==> src/rtl/vram_pkg.sv <==
// Shared types and constants for the VRAM slot arbiter.
package vram_pkg;

  typedef enum logic [1:0] {
    OWN_NONE = 2'd0,
    OWN_DISP = 2'd1,
    OWN_SP   = 2'd2,
    OWN_CPU  = 2'd3
  } owner_t;

  localparam logic [1:0] PH_NAME = 2'd0;
  localparam logic [1:0] PH_SP   = 2'd1;
  localparam logic [1:0] PH_PAT  = 2'd2;
  localparam logic [1:0] PH_CPU  = 2'd3;

  // BUSY is split so the FSM knows exactly when the access has drained.
  typedef enum logic [1:0] {
    CPU_IDLE  = 2'd0,
    CPU_BUSY1 = 2'd1,
    CPU_BUSY2 = 2'd2
  } cpu_state_t;

  function automatic logic is_pattern_slot(input logic [1:0] phase);
    return (phase == PH_PAT);
  endfunction

endpackage

==> src/rtl/vram_slot_decode.sv <==
// Combinational slot owner selection from the video timing position,
// the enable and the CPU requester state.
module vram_slot_decode
  import vram_pkg::*;
(
  input  logic       cs,
  input  logic       h_active,
  input  logic       v_active,
  input  logic       sp_v_active,
  input  logic [1:0] h_phase,
  input  logic       cpu_req,
  input  logic       cpu_idle,
  output logic [1:0] owner
);

  owner_t w_cpu_slot;
  owner_t w_owner;

  // Owner for the current cycle.
  always_comb begin
    w_cpu_slot = (cpu_idle && cpu_req) ? OWN_CPU : OWN_NONE;
    w_owner    = OWN_NONE;
    if (!cs) begin
      w_owner = OWN_NONE;
    end else if (h_active && v_active) begin
      case (h_phase)
        PH_NAME, PH_PAT: w_owner = OWN_DISP;
        PH_SP:           w_owner = sp_v_active ? OWN_SP : w_cpu_slot;
        PH_CPU:          w_owner = w_cpu_slot;
        default:         w_owner = OWN_NONE;
      endcase
    end else begin
      w_owner = w_cpu_slot;
    end
  end

  assign owner = w_owner;

endmodule

==> src/rtl/vram_slot_arb.sv <==
// VRAM time-slot arbiter: fixed display/sprite slots, CPU takes the rest.
// A two-stage owner pipeline routes the RAM read data back to its requester.
module vram_slot_arb
  import vram_pkg::*;
#(
  parameter int AW = 14,
  parameter int DW = 8
) (
  input  logic          clk,
  input  logic          reset,
  input  logic          cs,
  input  logic          h_active,
  input  logic          v_active,
  input  logic          sp_v_active,
  input  logic [1:0]    h_phase,
  input  logic [AW-1:0] disp_addr,
  output logic [DW-1:0] disp_data,
  output logic          disp_valid,
  output logic          disp_tag,
  input  logic [AW-1:0] sp_addr,
  output logic [DW-1:0] sp_data,
  output logic          sp_valid,
  input  logic          cpu_req,
  input  logic          cpu_we,
  input  logic [AW-1:0] cpu_addr,
  input  logic [DW-1:0] cpu_wdata,
  output logic          cpu_ack,
  output logic [DW-1:0] cpu_rdata,
  output logic [AW-1:0] mem_addr,
  output logic          mem_we,
  output logic [DW-1:0] mem_wdata,
  input  logic [DW-1:0] mem_rdata
);

  logic [1:0]    w_owner_raw;
  owner_t        w_owner;
  logic          w_cpu_idle;
  cpu_state_t    r_cpu_state;
  cpu_state_t    w_cpu_next;

  logic [AW-1:0] w_addr_nxt;
  logic          w_we_nxt;
  logic [DW-1:0] w_wdata_nxt;
  logic          w_tag_nxt;

  logic [AW-1:0] r_mem_addr;
  logic          r_mem_we;
  logic [DW-1:0] r_mem_wdata;
  owner_t        r_own1;
  logic          r_tag1;

  logic          r_disp_valid;
  logic          r_disp_tag;
  logic          r_sp_valid;
  logic          r_cpu_ack;
  logic [DW-1:0] r_disp_hold;
  logic [DW-1:0] r_sp_hold;
  logic [DW-1:0] r_cpu_hold;

  assign w_cpu_idle = (r_cpu_state == CPU_IDLE);

  vram_slot_decode u_decode (
    .cs          (cs),
    .h_active    (h_active),
    .v_active    (v_active),
    .sp_v_active (sp_v_active),
    .h_phase     (h_phase),
    .cpu_req     (cpu_req),
    .cpu_idle    (w_cpu_idle),
    .owner       (w_owner_raw)
  );

  assign w_owner = owner_t'(w_owner_raw);

  // CPU FSM next state: a grant occupies the two following cycles.
  always_comb begin
    w_cpu_next = r_cpu_state;
    case (r_cpu_state)
      CPU_IDLE:  w_cpu_next = (w_owner == OWN_CPU) ? CPU_BUSY1 : CPU_IDLE;
      CPU_BUSY1: w_cpu_next = CPU_BUSY2;
      CPU_BUSY2: w_cpu_next = CPU_IDLE;
      default:   w_cpu_next = CPU_IDLE;
    endcase
  end

  // CPU FSM state register.
  always_ff @(posedge clk) begin
    if (reset) begin
      r_cpu_state <= CPU_IDLE;
    end else begin
      r_cpu_state <= w_cpu_next;
    end
  end

  // Access mux; idle cycles hold address and write data to avoid bus toggling.
  always_comb begin
    w_addr_nxt  = r_mem_addr;
    w_we_nxt    = 1'b0;
    w_wdata_nxt = r_mem_wdata;
    w_tag_nxt   = 1'b0;
    case (w_owner)
      OWN_DISP: begin
        w_addr_nxt = disp_addr;
        w_tag_nxt  = is_pattern_slot(h_phase);
      end
      OWN_SP: begin
        w_addr_nxt = sp_addr;
      end
      OWN_CPU: begin
        w_addr_nxt  = cpu_addr;
        w_we_nxt    = cpu_we;
        w_wdata_nxt = cpu_wdata;
      end
      OWN_NONE: begin
        w_addr_nxt = r_mem_addr;
      end
      default: begin
        w_addr_nxt = r_mem_addr;
      end
    endcase
  end

  // Stage 1: RAM command plus owner/tag of the access.
  always_ff @(posedge clk) begin
    if (reset) begin
      r_mem_addr  <= '0;
      r_mem_we    <= 1'b0;
      r_mem_wdata <= '0;
      r_own1      <= OWN_NONE;
      r_tag1      <= 1'b0;
    end else begin
      r_mem_addr  <= w_addr_nxt;
      r_mem_we    <= w_we_nxt;
      r_mem_wdata <= w_wdata_nxt;
      r_own1      <= w_owner;
      r_tag1      <= w_tag_nxt;
    end
  end

  // Stage 2: strobes line up with the cycle the RAM returns data.
  always_ff @(posedge clk) begin
    if (reset) begin
      r_disp_valid <= 1'b0;
      r_disp_tag   <= 1'b0;
      r_sp_valid   <= 1'b0;
      r_cpu_ack    <= 1'b0;
    end else begin
      r_disp_valid <= (r_own1 == OWN_DISP);
      r_sp_valid   <= (r_own1 == OWN_SP);
      r_cpu_ack    <= (r_own1 == OWN_CPU);
      r_disp_tag   <= (r_own1 == OWN_DISP) ? r_tag1 : r_disp_tag;
    end
  end

  // Keep the last returned word on each data output between pulses.
  always_ff @(posedge clk) begin
    if (reset) begin
      r_disp_hold <= '0;
      r_sp_hold   <= '0;
      r_cpu_hold  <= '0;
    end else begin
      r_disp_hold <= r_disp_valid ? mem_rdata : r_disp_hold;
      r_sp_hold   <= r_sp_valid   ? mem_rdata : r_sp_hold;
      r_cpu_hold  <= r_cpu_ack    ? mem_rdata : r_cpu_hold;
    end
  end

  assign disp_valid = r_disp_valid;
  assign disp_tag   = r_disp_tag;
  assign disp_data  = r_disp_valid ? mem_rdata : r_disp_hold;
  assign sp_valid   = r_sp_valid;
  assign sp_data    = r_sp_valid ? mem_rdata : r_sp_hold;
  assign cpu_ack    = r_cpu_ack;
  assign cpu_rdata  = r_cpu_ack ? mem_rdata : r_cpu_hold;
  assign mem_addr   = r_mem_addr;
  assign mem_we     = r_mem_we;
  assign mem_wdata  = r_mem_wdata;

endmodule

==> config.mk <==
export PLATFORM = ihp-sg13g2
export DESIGN_NAME = vram_slot_arb
export DESIGN_NICKNAME = d
export VERILOG_FILES = /design/src/rtl/vram_pkg.sv /design/src/rtl/vram_slot_decode.sv /design/src/rtl/vram_slot_arb.sv
export SDC_FILE = /design/constraint.sdc
export NUM_CORES = 1
export LEC_CHECK = 0
export ABC_AREA = 1
export BUFFER_PORTS_ARGS = -buffer_cell sg13g2_buf_2
export CORE_MARGIN = 25
export CORE_UTILIZATION = 25
export DETAILED_ROUTE_END_ITERATION = 16
export GPL_TIMING_DRIVEN = 0
export PLACE_DENSITY = 0.47
export RECOVER_POWER = 100
export SLEW_MARGIN = 15
export SYNTH_ARGS = -nofsm -noshare
export SYNTH_HDL_FRONTEND = slang
export SYNTH_HIERARCHICAL = 1
export SYNTH_SLANG_ARGS = --single-unit
export TNS_END_PERCENT = 100
==> constraint.sdc <==
create_clock -name clk -period 1.6 [get_ports clk]
set_input_delay 0.16 -clock clk [delete_from_list [all_inputs] [get_ports clk]]
set_output_delay 0.16 -clock clk [all_outputs]
set_load 0.01 [all_outputs]
---- Word level (Yosys, flattened, before mapping) ----
Cells that the tools add are included.
word-level totals
  flip-flop bits (word level) ............. 56
  output and inout bits ................... 51
  logic and storage cells ................. 44
cells by class
  equal/unequal tests ..................... 10
  muxes and demuxes ....................... 11
  bitwise logic cells ..................... 2
  reductions and logical operators ........ 8
operator list
  operator              number
  $pmux W14 S3          1
  $mux W8               3
  $eq A2 B2 Y1 const B  6
  $eq A2 B1 Y1 const B  4
  $mux W2               4
  $logic_not A2 Y1      3
  $pmux W2 S3           1
  $reduce_or A2 Y1      3
  $pmux W2 S2           1
  $logic_and A1 B1 Y1   2
  $not A1 Y1            2
  $mux W1               1

---- Longest topological paths before layout ----
Gate-level depths: netlist (run 1).
  depth in word-level cells ............... 10
  depth in mapped cells ................... 12

---- Hierarchy ----
The synthesis (run 1) kept the hierarchy.
by module, submodules not included
  module            times used  cells an instance  area each (um^2)  sequential area each (um^2)
  vram_slot_arb     1           318                4878.9            2743.4
  vram_slot_decode  1           13                 119.8             0.0

---- Least setup slack after synthesis (run 1) ----
OpenSTA, ideal clock, no wires.
  path kind ............................... register to register
  start point ............................. register r_cpu_state[1]
  end point ............................... register r_mem_addr[10], in the netlist mem_addr[10]
  arrival time ............................ 1.043 ns
  path slack .............................. 0.434 ns
  stages on the path, launching flop included .. 12
  cells stage by stage .................... dfrbpq_1 -> nor2_1 -> nand2_2 -> inv_2 -> nor2b_1 -> nor2b_1 -> nor2b_1 -> buf_8 -> xnor2_1 -> buf_8 -> nand2_1 -> a21oi_1
between the ends
  word-level cells in the longest chain between the ends .. 9
ends and longest elaborated chain
  what                                                 RTL line                source
  start, declared                                      vram_slot_arb.sv:38     cpu_state_t r_cpu_state;
  start signal, assigned                               vram_slot_arb.sv:91     r_cpu_state <= w_cpu_next;
  $logic_not A2 Y1 (*)                                 vram_slot_arb.sv:60     assign w_cpu_idle = (r_cpu_state == CPU_IDLE);
  net w_cpu_idle                                       vram_slot_arb.sv:37     logic w_cpu_idle;
  $logic_and A1 B1 Y1 (*)                              vram_slot_decode.sv:21  w_cpu_slot = (cpu_idle && cpu_req) ? OWN_CPU : OWN_NONE;
  $mux W2 (*)                                          vram_slot_decode.sv:21
  $mux W2                                              vram_slot_decode.sv:28  PH_SP: w_owner = sp_v_active ? OWN_SP : w_cpu_slot;
  $pmux W2 S3                                          vram_slot_decode.sv:26  case (h_phase)
  $mux W2 (*)                                          vram_slot_decode.sv:25  end else if (h_active && v_active) begin
  $mux W2 (*)                                          vram_slot_decode.sv:23  if (!cs) begin
  net w_owner[0]                                       vram_slot_arb.sv:36     owner_t w_owner;
  $eq A2 B1 Y1 / $eq A2 B2 Y1 (equally long branches)  vram_slot_arb.sv:101    case (w_owner)
  $pmux W14 S3                                         vram_slot_arb.sv:101
  end signal, assigned                                 vram_slot_arb.sv:132    r_mem_addr <= w_addr_nxt;
  end, declared                                        vram_slot_arb.sv:46     logic [AW-1:0] r_mem_addr;
Mark *: on every way through the listed nets, which the timed path passes. The rest lies on a longest branch.
A chain may end at the register's enable or synchronous reset.

---- Worst setup path in the final report (run 1) ----
  start point ............................. register r_cpu_state[1]
  end point ............................... register r_mem_addr[11], in the netlist mem_addr[11]
The elaborated chain is that of the path after synthesis.

==> results of run 1 <==
-- synth_stat cells --
cell type / count
nor4_1: 2
nor2b_1: 12
and3_1: 1
nor2_1: 86
nand3b_1: 1
tiehi: 1
buf_8: 2
o21ai_1: 22
a21oi_1: 32
inv_1: 25
nand2_2: 11
buf_1: 9
inv_2: 3
buf_4: 2
nand2b_1: 5
nand2_1: 26
dfrbpq_1: 56
buf_2: 3
nor3_1: 30
nor2_2: 1
xnor2_1: 1
-- through the flow --
step	util	cell area, µm²
3_3_place_gp	0.328	6460
6_report	0.342	6730
4_1_cts	0.346	6800
3_5_place_dp	0.334	6580
2_1_floorplan	-	5400
5_1_grt	0.342	6730
-- cells in the final DEF (no fill, tap or decap), drive strengths merged, types with 2 or more instances in the layout --
cell type and instances:
buf 162, nor2 87, dfrbpq 56, tiehi 56, nand2 37, a21oi 32, nor3 30, inv 28
o21ai 22, nor2b 12, nand2b 5, nor4 2
-- repair_timing --
item | CTS | global route
setup buffers | 1 | 3
endpoints found under the setup margin | 10 | 13
gates resized for setup | 3 | 2
pin swaps | 2 | 1
gates cloned | 0 | 0
-- final cells by class --
cell class / instances / area [µm²]
timing repair buffer: 137 / 1130
buffer: 16 / 167
fill: 1402 / 12900
sequential: 56 / 2740
tie: 56 / 406
clock buffer: 9 / 212
inverter: 28 / 158
multi-input combinational: 230 / 1920
-- worst min path at each step --
stage,end,slack [ps],cells after the start
after detailed placement,sp_valid,260,1
final,r_tag1,120,2
after floorplan,r_tag1,220,1
after CTS,r_tag1,110,2
after global placement,sp_valid,260,1
after global routing,r_tag1,110,2
-- registers in the layout, indices dropped and copies added (netlist names) --
register     cells
disp_valid       1
disp_tag         1
r_disp_hold      8
r_cpu_state      2
sp_valid         1
r_own1           2
r_sp_hold        8
mem_addr        14
r_cpu_hold       8
r_tag1           1
mem_wdata        8
cpu_ack          1
mem_we           1
-- kinds of logic (layout without fill, tap and decap cells) --
family | after synthesis | count (layout) | share of synthesized area
AO/OA/AOI/OAI | 54 | 54 | 0.0980
XOR/XNOR | 1 | 1 | 0.00290
buffers and inverters | 44 | 190 | 0.0653
flip-flops | 56 | 56 | 0.549
other | 1 | 56 | 0.00145
AND/OR/NAND/NOR | 175 | 175 | 0.283
-- worst max-delay path: stages, from the launching register on --
cell	delay, ps
dfrbpq_1	190
nor2_1	100
nand2_2	60
inv_2	30
nor2b_1	90
nor2b_1	40
nor2b_1	90
buf_8	110
inv_2	40
buf_4	110
nand2_2	70
buf_4	110
buf_2	140
o21ai_1	80
a21oi_1	80
-- layer usage --
metal,vias to the layer above,part of all wire,track usage
Metal5,-,0,0
Metal4,0,0.0030,0
Metal3,12,0.52,0.0965
Metal2,1096,0.47,0.112
Metal1,1452,-,-
-- power groups by stage --
stage	combinational, mW	clock, mW	sequential, mW
5_1_grt	0.387	0.848	2.00
3_3_place_gp	0.341	0	2.01
2_1_floorplan	0.166	0	2.02
4_1_cts	0.360	0.793	2.00
6_report	0.343	0.756	2.00
3_5_place_dp	0.356	0	2.01
==> qor.yml, run 1 <==
outcome:
  status: "finished clean"
floorplanning:
  n_tap_cell: 0
  die_height_um: 191
  dieArea_mm2: 0.0366
  ioPinCount: 119
  core_mm2: 0.0197
  rows: 37
  die_w_um: 191
  start_util: 0.254
setup_path:
  r2r_cells: 14
  worstSetupPathType: "flop to flop"
  r2r-end: "mem_addr[11]"
  cp-start-kind: "flop"
  endpoint: "mem_addr[11]"
  cp-startpoint: "r_cpu_state[1]"
  worstReg2RegStart: "r_cpu_state[1]"
  worstPathMaxFanout: 8
  end_kind: "flop"
  cp.arrival_ps: 1520
  r2r_slack_ps: 140
  cp_data_required_time_ps: 1650
power_and_ir_drop:
  pwr_density_cell_mw_per_mm2: 460
  p_sw_frac: 0.180
  power.internal_mw: 2.54
  vdd_ir_drop_max_mv: 3.96
  clock_power_share: 0.244
  power.switching_mw: 0.557
  p_seq_frac: 0.645
  fin_total_pwr_mw: 3.09
  p_comb_frac: 0.111
  leakagePower_nw: 816
clock_network:
  hold_buffers: 0
  htree_levels: 3
  clock-sinks: 56
  cts_tree: "done"
  root_buffer: "buf_8"
  clock_latency_ps: 180
  clk_pin_slew_ps: 30
  cts-buffers-inserted: 9
  clock_path_buffers: 2
route:
  wl_metal2_um: 6560
  wirelength_um: 13800
  drtIter0Drc: 95
  wl_metal3_um: 7210
  antenna_left: 0
  route.detailed.drc: 0
  dr_wl_metal4_um: 41
  drt-pass1-iter-count: 4
  viasPerCell: 4.81
  vias: 2560
  routedWlPerCell_um: 25.9
sta:
  min_period_ps: 1460
  slew_headroom: 0.914
  hold_violations: 0
  whs_ps: 116
  tightest_slew_ps: 215
  rsz0062_at_grt: "false"
  finalCritPeriodShare: 0.915
  fin_skew_ps: 2.85
  drv_fanout: 0
  max_freq_mhz: 683
  final-max-slew-violation-count: 0
  setup_viol: 0
  finalSetupTns_ps: 0
  fin_ws_ps: 136
placement:
  gp_congestion: 0.561
  dp_hpwl_um: 11700
  io_buffers: 117
  dp.cells: 519
  dpl_worst_slack_ps: -56.8
finish:
  instances_no_fill: 532
  area_growth_pct: 34.7
  antennaDiodeCount: 0
  drive_gt1_frac: 0.186
  final_nets: 602
global_routing:
  antenna_found_initial: 0
  grt_pass1_vias: 2869
  grt-ovfl-total: 0
  grt_usage: 0.0518
  grt_pass1_wl_um: 20200
  grt_max_degree: 9
yosys:
  synth_top_area_share: 0.549
  syn_area_per_cell_um2: 15.1
  yosysSeqAreaShare: 0.549
  synth_warnings: 4
  synthTopCellsByArea: "dfrbpq_1, nor2_1, a21oi_1"
  syn_inst: 331
  ys_types: 21
  synth_top_area_cell: "dfrbpq_1"
  ys_seq_elements: 56
  synthesis.area_mm2: 0.00500
worst_hold_path:
  hp-start: "h_phase[0]"
  hp-class: "input port to flop"
run:
  drv_cap: 0
No activity file was read; power rests on OpenSTA's default activity.
==> run 2, diff against run 1 <==
--- a/config.mk
+++ b/config.mk
@@ -8,10 +8,10 @@
 export ABC_AREA = 1
 export BUFFER_PORTS_ARGS = -buffer_cell sg13g2_buf_2
 export CORE_MARGIN = 25
-export CORE_UTILIZATION = 25
+export CORE_UTILIZATION = 50
 export DETAILED_ROUTE_END_ITERATION = 16
 export GPL_TIMING_DRIVEN = 0
-export PLACE_DENSITY = 0.47
+export PLACE_DENSITY = 0.87
 export RECOVER_POWER = 100
 export SLEW_MARGIN = 15
 export SYNTH_ARGS = -nofsm -noshare
==> run 2 against run 1 <==
Clock power down 35%. Sequential share of layout area grew 0.58 points. Clock skew is essentially flat. Utilization rose by 34 points. Sequential power barely moved. First-iteration DRC count rose by 89%. Combinational power fell by 1%. Sequential cell count stayed put. Count of clock-buffer cells in the layout is the same. Worst setup slack lost 14 ps. Register-to-register slack hardly changed. Critical path type unchanged.
==> qor.yml, run 2 (synthesis results as in run 1) <==
outcome:
  status: "finished clean"
setup_path:
  worstSetupPathType: "flop to flop"
  cp-start-kind: "flop"
  r2r_slack_ps: 120  # about the same
  r2r-end: "mem_addr[4]"
  endpoint: "mem_addr[4]"
  worstReg2RegStart: "r_cpu_state[1]"
  slowest_delay_ps: 200  # about the same
  worstPathMaxFanout: 8  # unchanged
  cp.arrival_ps: 1590  # +70 ps
  cp_data_required_time_ps: 1720  # +70 ps
  worstPathCellList: "nor2_1 > nand2_2 > inv_2 > nor2b_1 > nor2b_1 > nor2b_1 > buf_8 > inv_2 > buf_2 > nand2_1 > buf_1 > nor2b_1 > nor2_1 > a21oi_1"
  end_kind: "flop"
  cp_slowest_cell: "dfrbpq_1"
  r2r_cells: 14  # unchanged
  crit_top_cell: "nor2b_1"
  cp-startpoint: "r_cpu_state[1]"
clock_network:
  clock_path_buffers: 2  # unchanged
  clock_latency_ps: 230  # +50 ps
  root_buffer: "buf_4"
  htree_levels: 3  # unchanged
  clock-sinks: 56  # unchanged
  clk_pin_slew_ps: 50  # +20 ps
  cts-buffers-inserted: 9  # unchanged
  cts_tree: "done"
route:
  wl_metal3_um: 5510  # -23%
  drtIter0Drc: 180  # +89%
  antenna_left: 0  # unchanged
  vias: 2704  # +5.6%
  routedWlPerCell_um: 24.2  # -6.8%
  top_layer: "Metal4"
  wl_metal2_um: 6880  # +4.9%
  viasPerCell: 5.09  # +5.8%
  dr_wl_metal4_um: 450  # +1000%
  drt-pass1-iter-count: 4  # unchanged
  route.detailed.drc: 0  # unchanged
  wirelength_um: 12800  # -7.0%
run:
  drv_cap: 0  # unchanged
floorplanning:
  rows: 26  # -30%
  die_height_um: 150  # -22%
  start_util: 0.512  # +0.258
  core_mm2: 0.00977  # -50%
  die_w_um: 150  # -22%
  ioPinCount: 119  # unchanged
  dieArea_mm2: 0.0225  # -39%
  n_tap_cell: 0  # unchanged
power_and_ir_drop:
  leakagePower_nw: 223  # -73%
  power.internal_mw: 2.32  # -8.6%
  p_comb_frac: 0.120  # +0.009
  fin_total_pwr_mw: 2.82  # -9.0%
  vdd_ir_drop_max_mv: 4.01  # +1.1%
  p_sw_frac: 0.177  # -0.00324
  power.switching_mw: 0.498  # -11%
  clock_power_share: 0.174  # -0.070
  pwr_density_cell_mw_per_mm2: 424  # -7.7%
  p_seq_frac: 0.705  # +0.060
placement:
  gp_congestion: 0.576  # +2.7%
  place_area_mm2: 0.00658  # unchanged
  dp_hpwl_um: 11000  # -6.2%
  io_buffers: 117  # unchanged
  dpl_worst_slack_ps: 3.52  # +60.3 ps
global_routing:
  grt_pass1_vias: 2684  # -6.4%
  grt-ovfl-total: 0  # unchanged
  grt_pass1_wl_um: 18600  # -8.1%
  antenna_found_initial: 0  # unchanged
  grt_usage: 0.0781  # +0.0264
  grt_max_degree: 9  # unchanged
sta:
  fin_skew_ps: 2.77  # -0.0846 ps
  rsz0062_at_grt: "false"
  tightest_slew_ps: 208  # -7.40 ps
  drv_fanout: 0  # unchanged
  fin_ws_ps: 122  # -13.9 ps
  slew_headroom: 0.917  # +0.00295
  finalCritPeriodShare: 0.924  # +0.00866
  min_period_ps: 1480  # +13.9 ps
  max_freq_mhz: 677  # -0.94%
  setup_viol: 0  # unchanged
  final-max-slew-violation-count: 0  # unchanged
  finalSetupTns_ps: 0  # unchanged
  hold_violations: 0  # unchanged
finish:
  antennaDiodeCount: 0  # unchanged
  final_nets: 601  # -0.17%
  largest_register_ffs: 14  # unchanged
  multi_input_area_mm2: 0.00191  # -0.19%
  final_common_cell: "nor2_1"
  final_cell_mix: "nor2_1, buf_1, buf_2"
  drive_gt1_frac: 0.183  # -0.00342
  area_growth_pct: 32.8
  fin_area_mm2: 0.00664  # -1.4%
  final-seq-area_mm2: 0.00274  # unchanged
  fillCellCount: 535  # -62%
worst_hold_path:
  hp-class: "input port to flop"
==> run 2: cell types whose count changed in the layout (fill, tap and decap cells not counted) <==
cell     previous run  this run
buf_4               3        12
buf_8              11         2
buf_2              71        70
nand2_1            27        28
nand2_2            10         9
==> run 2: layer usage <==
layer,up-vias,global-route usage
Metal5,-,0
Metal3,68,0.115
Metal4,0,0.00250
Metal2,1188,0.206
Metal1,1448,-
==> run 2: per-stage QoR <==
step | util | hold WS [ps] | std cells
5_1_grt | 0.680 | 37.1 | 531
3_3_place_gp | 0.661 | 255 | 503
6_report | 0.680 | 57.0 | 531
3_5_place_dp | 0.673 | 259 | 519
4_1_cts | 0.687 | 47.6 | 528
2_1_floorplan | - | 220 | 386
==> run 2: worst max-delay path, delay by kind of cell, from the launching register on <==
kind	cells	cell delay [ps]
AND/OR/NAND/NOR	8	600
AO/OA/AOI/OAI	1	70
flip-flops	1	200
buffers and inverters	5	490
==> run 2: final cells by class <==
cell class	instances	area share
clock buffer	9	0.0197
tie	56	0.0612
multi-input combinational	230	0.288
sequential	56	0.413
timing repair buffer	136	0.168
inverter	28	0.0238
buffer	16	0.0254
==> run 2: power by group through the flow <==
stage	registers, mW	clock network (mW)	logic (mW)
after floorplan	2.02	0	0.166
after global placement	2.01	0	0.325
after detailed placement	2.01	0	0.347
after CTS	1.99	0.516	0.350
after global routing	1.99	0.569	0.376
final	1.99	0.491	0.339
==> run 2: worst min-delay path by stage <==
stage | startpoint | endpoint | slack (ps) | cells past startpoint
detailed placement | r_own1[0] | sp_valid | 260 | 1
finish | h_phase[0] | r_tag1 | 60 | 2
global placement | r_own1[0] | sp_valid | 260 | 1
floorplan | h_phase[0] | r_tag1 | 220 | 1
global route | h_phase[0] | r_tag1 | 40 | 2
CTS | h_phase[0] | r_tag1 | 50 | 2
==> run 2: what timing repair did <==
action,in CTS,in global routing
pin swaps,0,2
gates resized for setup,1,2
setup buffers,0,3
setup endpoints to repair,8,13
hold buffers,0,0
==> run 3, diff against run 2 <==
--- a/config.mk
+++ b/config.mk
@@ -8,14 +8,13 @@
 export ABC_AREA = 1
 export BUFFER_PORTS_ARGS = -buffer_cell sg13g2_buf_2
 export CORE_MARGIN = 25
-export CORE_UTILIZATION = 50
+export CORE_UTILIZATION = 45
 export DETAILED_ROUTE_END_ITERATION = 16
 export GPL_TIMING_DRIVEN = 0
-export PLACE_DENSITY = 0.87
+export PLACE_DENSITY = 0.79
 export RECOVER_POWER = 100
 export SLEW_MARGIN = 15
 export SYNTH_ARGS = -nofsm -noshare
 export SYNTH_HDL_FRONTEND = slang
-export SYNTH_HIERARCHICAL = 1
 export SYNTH_SLANG_ARGS = --single-unit
 export TNS_END_PERCENT = 100
==> run 3 against run 2 <==
Clock skew grew 3.3 ps. Sequential share of layout area down 1.2 points. Combinational power rose by 5%. Worst setup slack better by 34 ps. Power grew 0.78%. Count of clock-buffer cells in the layout unchanged. Register-to-register slack better by 98 ps. Highest routed layer unchanged. Hold slack better by 26 ps. Final area rose by 3.1%. Global-route usage decreased by 0.99 points. Sequential cell count unchanged.
==> qor.yml, run 3 <==
floorplanning:
  rows: 28  # +7.7%
  die_w_um: 159  # +5.7%
  core_mm2: 0.0114  # +17%
  n_tap_cell: 0  # unchanged
  die_height_um: 159  # +5.7%
  start_util: 0.464  # -0.0481
  ioPinCount: 119  # unchanged
  dieArea_mm2: 0.0251  # +12%
sta:
  final-max-slew-violation-count: 0  # unchanged
  setup_viol: 0  # unchanged
  fin_skew_ps: 6.02  # +3.25 ps
  tightest_slew_ps: 301  # +92.9 ps
  min_period_ps: 1440  # -33.8 ps
  drv_fanout: 0  # unchanged
  finalSetupTns_ps: 0  # unchanged
  whs_ps: 83.1  # +26.2 ps
  fin_ws_ps: 156  # +33.8 ps
  finalCritPeriodShare: 0.902  # -0.0211
  slew_headroom: 0.880  # -0.0371
  hold_violations: 0  # unchanged
  max_freq_mhz: 693  # +2.3%
  rsz0062_at_grt: "false"
route:
  wl_metal2_um: 6690  # -2.6%
  drtIter0Drc: 105  # -42%
  antenna_left: 0  # unchanged
  drt-pass1-iter-count: 4  # unchanged
  vias: 2699  # -0.18%
  dr_wl_metal4_um: 297  # -34%
  wl_metal3_um: 5700  # +3.4%
  viasPerCell: 4.90  # -3.8%
  routedWlPerCell_um: 23.0  # -4.7%
  wirelength_um: 12700  # -1.2%
  route.detailed.drc: 0  # unchanged
yosys:
  synth_warnings: 1  # -3
  ys_types: 20  # -4.8%
  synthTopCellsByArea: "dfrbpq_1, nor2_1, nand2_1"
  ys.flop_type: "dfrbpq_1"
  yosysSeqAreaShare: 0.517  # -0.0314
  synthesis.area_mm2: 0.00530  # +6.1%
  netlist_top_cells_count: "nor2_1, dfrbpq_1, nand2_1"
  ys_seq_elements: 56  # unchanged
  syn_area_per_cell_um2: 15.0  # -0.83%
  syn_inst: 354  # +6.9%
  synth_top_area_share: 0.517  # -0.0314
  synth_most_common_cell: "nor2_1"
  synth_top_area_cell: "dfrbpq_1"
setup_path:
  worstPathMaxFanout: 8  # unchanged
  r2r_slack_ps: 220  # +100 ps
  end_kind: "flop"
  worstPathCellList: "buf_2 > inv_1 > nand3_1 > nor2_1 > inv_2 > nand2_2 > nor2_2 > buf_1 > buf_8 > buf_1 > nor3_1 > nor2_2"
  slowest_delay_ps: 290  # +90 ps
  r2r_cells: 11  # -3
  worstSetupPathType: "input port to flop"
  cp.arrival_ps: 1570  # -20 ps
  cp_data_required_time_ps: 1720  # about the same
  cp_slowest_cell: "nor2_1"
  cp-start-kind: "input port"
power_and_ir_drop:
  pwr_density_cell_mw_per_mm2: 415  # -2.3%
  power.switching_mw: 0.496  # -0.43%
  p_sw_frac: 0.175  # -0.00212
  leakagePower_nw: 307  # +37%
  p_comb_frac: 0.126  # +0.006
  power.internal_mw: 2.34  # +1.0%
  p_seq_frac: 0.702  # -0.003
  clock_power_share: 0.172  # -0.002
  fin_total_pwr_mw: 2.84  # +0.78%
  vdd_ir_drop_max_mv: 2.04  # -49%
finish:
  drive_gt1_frac: 0.191  # +0.00789
  instances_no_fill: 551  # +3.8%
  fillCellCount: 681  # +27%
  final_cell_mix: "nor2_1, buf_1, buf_2"
  fin_area_mm2: 0.00684  # +3.1%
  largest_register_ffs: 14  # unchanged
  final_nets: 621  # +3.3%
  fin_util: 0.599  # -0.0809
  area_growth_pct: 29.1
  final-seq-area_mm2: 0.00274  # unchanged
  final_common_cell: "nor2_1"
  multi_input_area_mm2: 0.00219  # +15%
  antennaDiodeCount: 0  # unchanged
clock_network:
  clock-sinks: 56  # unchanged
  cts_tree: "done"
  clk_pin_slew_ps: 50  # about the same
  cts-buffers-inserted: 9  # unchanged
  htree_levels: 3  # unchanged
  cts_resized: 0  # -1
  postCtsSetupBuffers: 0  # unchanged
  hold_buffers: 0  # unchanged
  root_buffer: "buf_4"
  clock_path_buffers: 2  # unchanged
  clock_latency_ps: 230  # about the same
placement:
  dpl_worst_slack_ps: 20.5  # +16.9 ps
  gp_congestion: 0.588  # +2.0%
  io_buffers: 117  # unchanged
  dp.cells: 542  # +4.4%
  dp_hpwl_um: 10900  # -0.90%
  place_area_mm2: 0.00688  # +4.6%
global_routing:
  grt-ovfl-total: 0  # unchanged
  grt_max_degree: 9  # unchanged
  grt_pass1_vias: 2811  # +4.7%
  antenna_found_initial: 0  # unchanged
  grt_usage: 0.0682  # -0.00991
  grt_pass1_wl_um: 19200  # +3.1%
worst_hold_path:
  hold_depth: 2  # unchanged
  hp-class: "input port to flop"
run:
  drv_cap: 0  # unchanged
outcome:
  status: "finished clean"
[run 3: changes by cell type in the layout (fill, tap and decap cells not counted), sizes merged, moves of 9 or more]
cell / previous run / this run
a21oi: 32 / 11
nor3: 30 / 47
nand3: 0 / 16
o21ai: 22 / 8
nand2: 37 / 50
nand2b: 5 / 14
nor2: 87 / 96
[run 3: final cells by class]
cell class / count / area share
sequential: 56 / 0.401
multi-input combinational: 257 / 0.321
timing repair buffer: 133 / 0.159
clock buffer: 9 / 0.0191
buffer: 17 / 0.0231
tie: 56 / 0.0594
inverter: 23 / 0.0186
[run 3: power groups by stage]
stage / Clock, mW / Combinational [mW] / Sequential, mW
5_1_grt: 0.564 / 0.402 / 1.99
4_1_cts: 0.514 / 0.386 / 1.99
2_1_floorplan: 0 / 0.201 / 2.03
6_report: 0.489 / 0.357 / 1.99
3_3_place_gp: 0 / 0.366 / 2.02
3_5_place_dp: 0 / 0.385 / 2.02
[run 3: cells by family (layout without fill, tap and decap cells)]
group | count (synthesis) | count (layout) | synth area share
AO/OA/AOI/OAI | 19 | 19 | 0.0325
buffers and inverters | 40 | 182 | 0.0544
flip-flops | 56 | 56 | 0.517
AND/OR/NAND/NOR | 238 | 238 | 0.394
other | 1 | 56 | 0.00137
[run 3: path summary, 6_finish.rpt]
| path | startpoint | to |
|---|---|---|
| setup / recovery | h_phase[0] | mem_addr[11] |
| hold / removal | cpu_we | mem_we |
| setup reg to reg | r_cpu_state[0] | mem_addr[11] |
| hold reg to reg | r_own1[1] | disp_valid |
[run 3: per-layer routing]
metal,part of all wire,vias to the layer above,global-route usage
Metal1,-,1503,-
Metal3,0.45,45,0.110
Metal4,0.023,0,0
Metal2,0.53,1151,0.170
Metal5,0,-,0
[run 3: critical path, delay by kind of cell]
kind	cells	cell delay, ps
simple gates	6	760
buf+inv	6	650
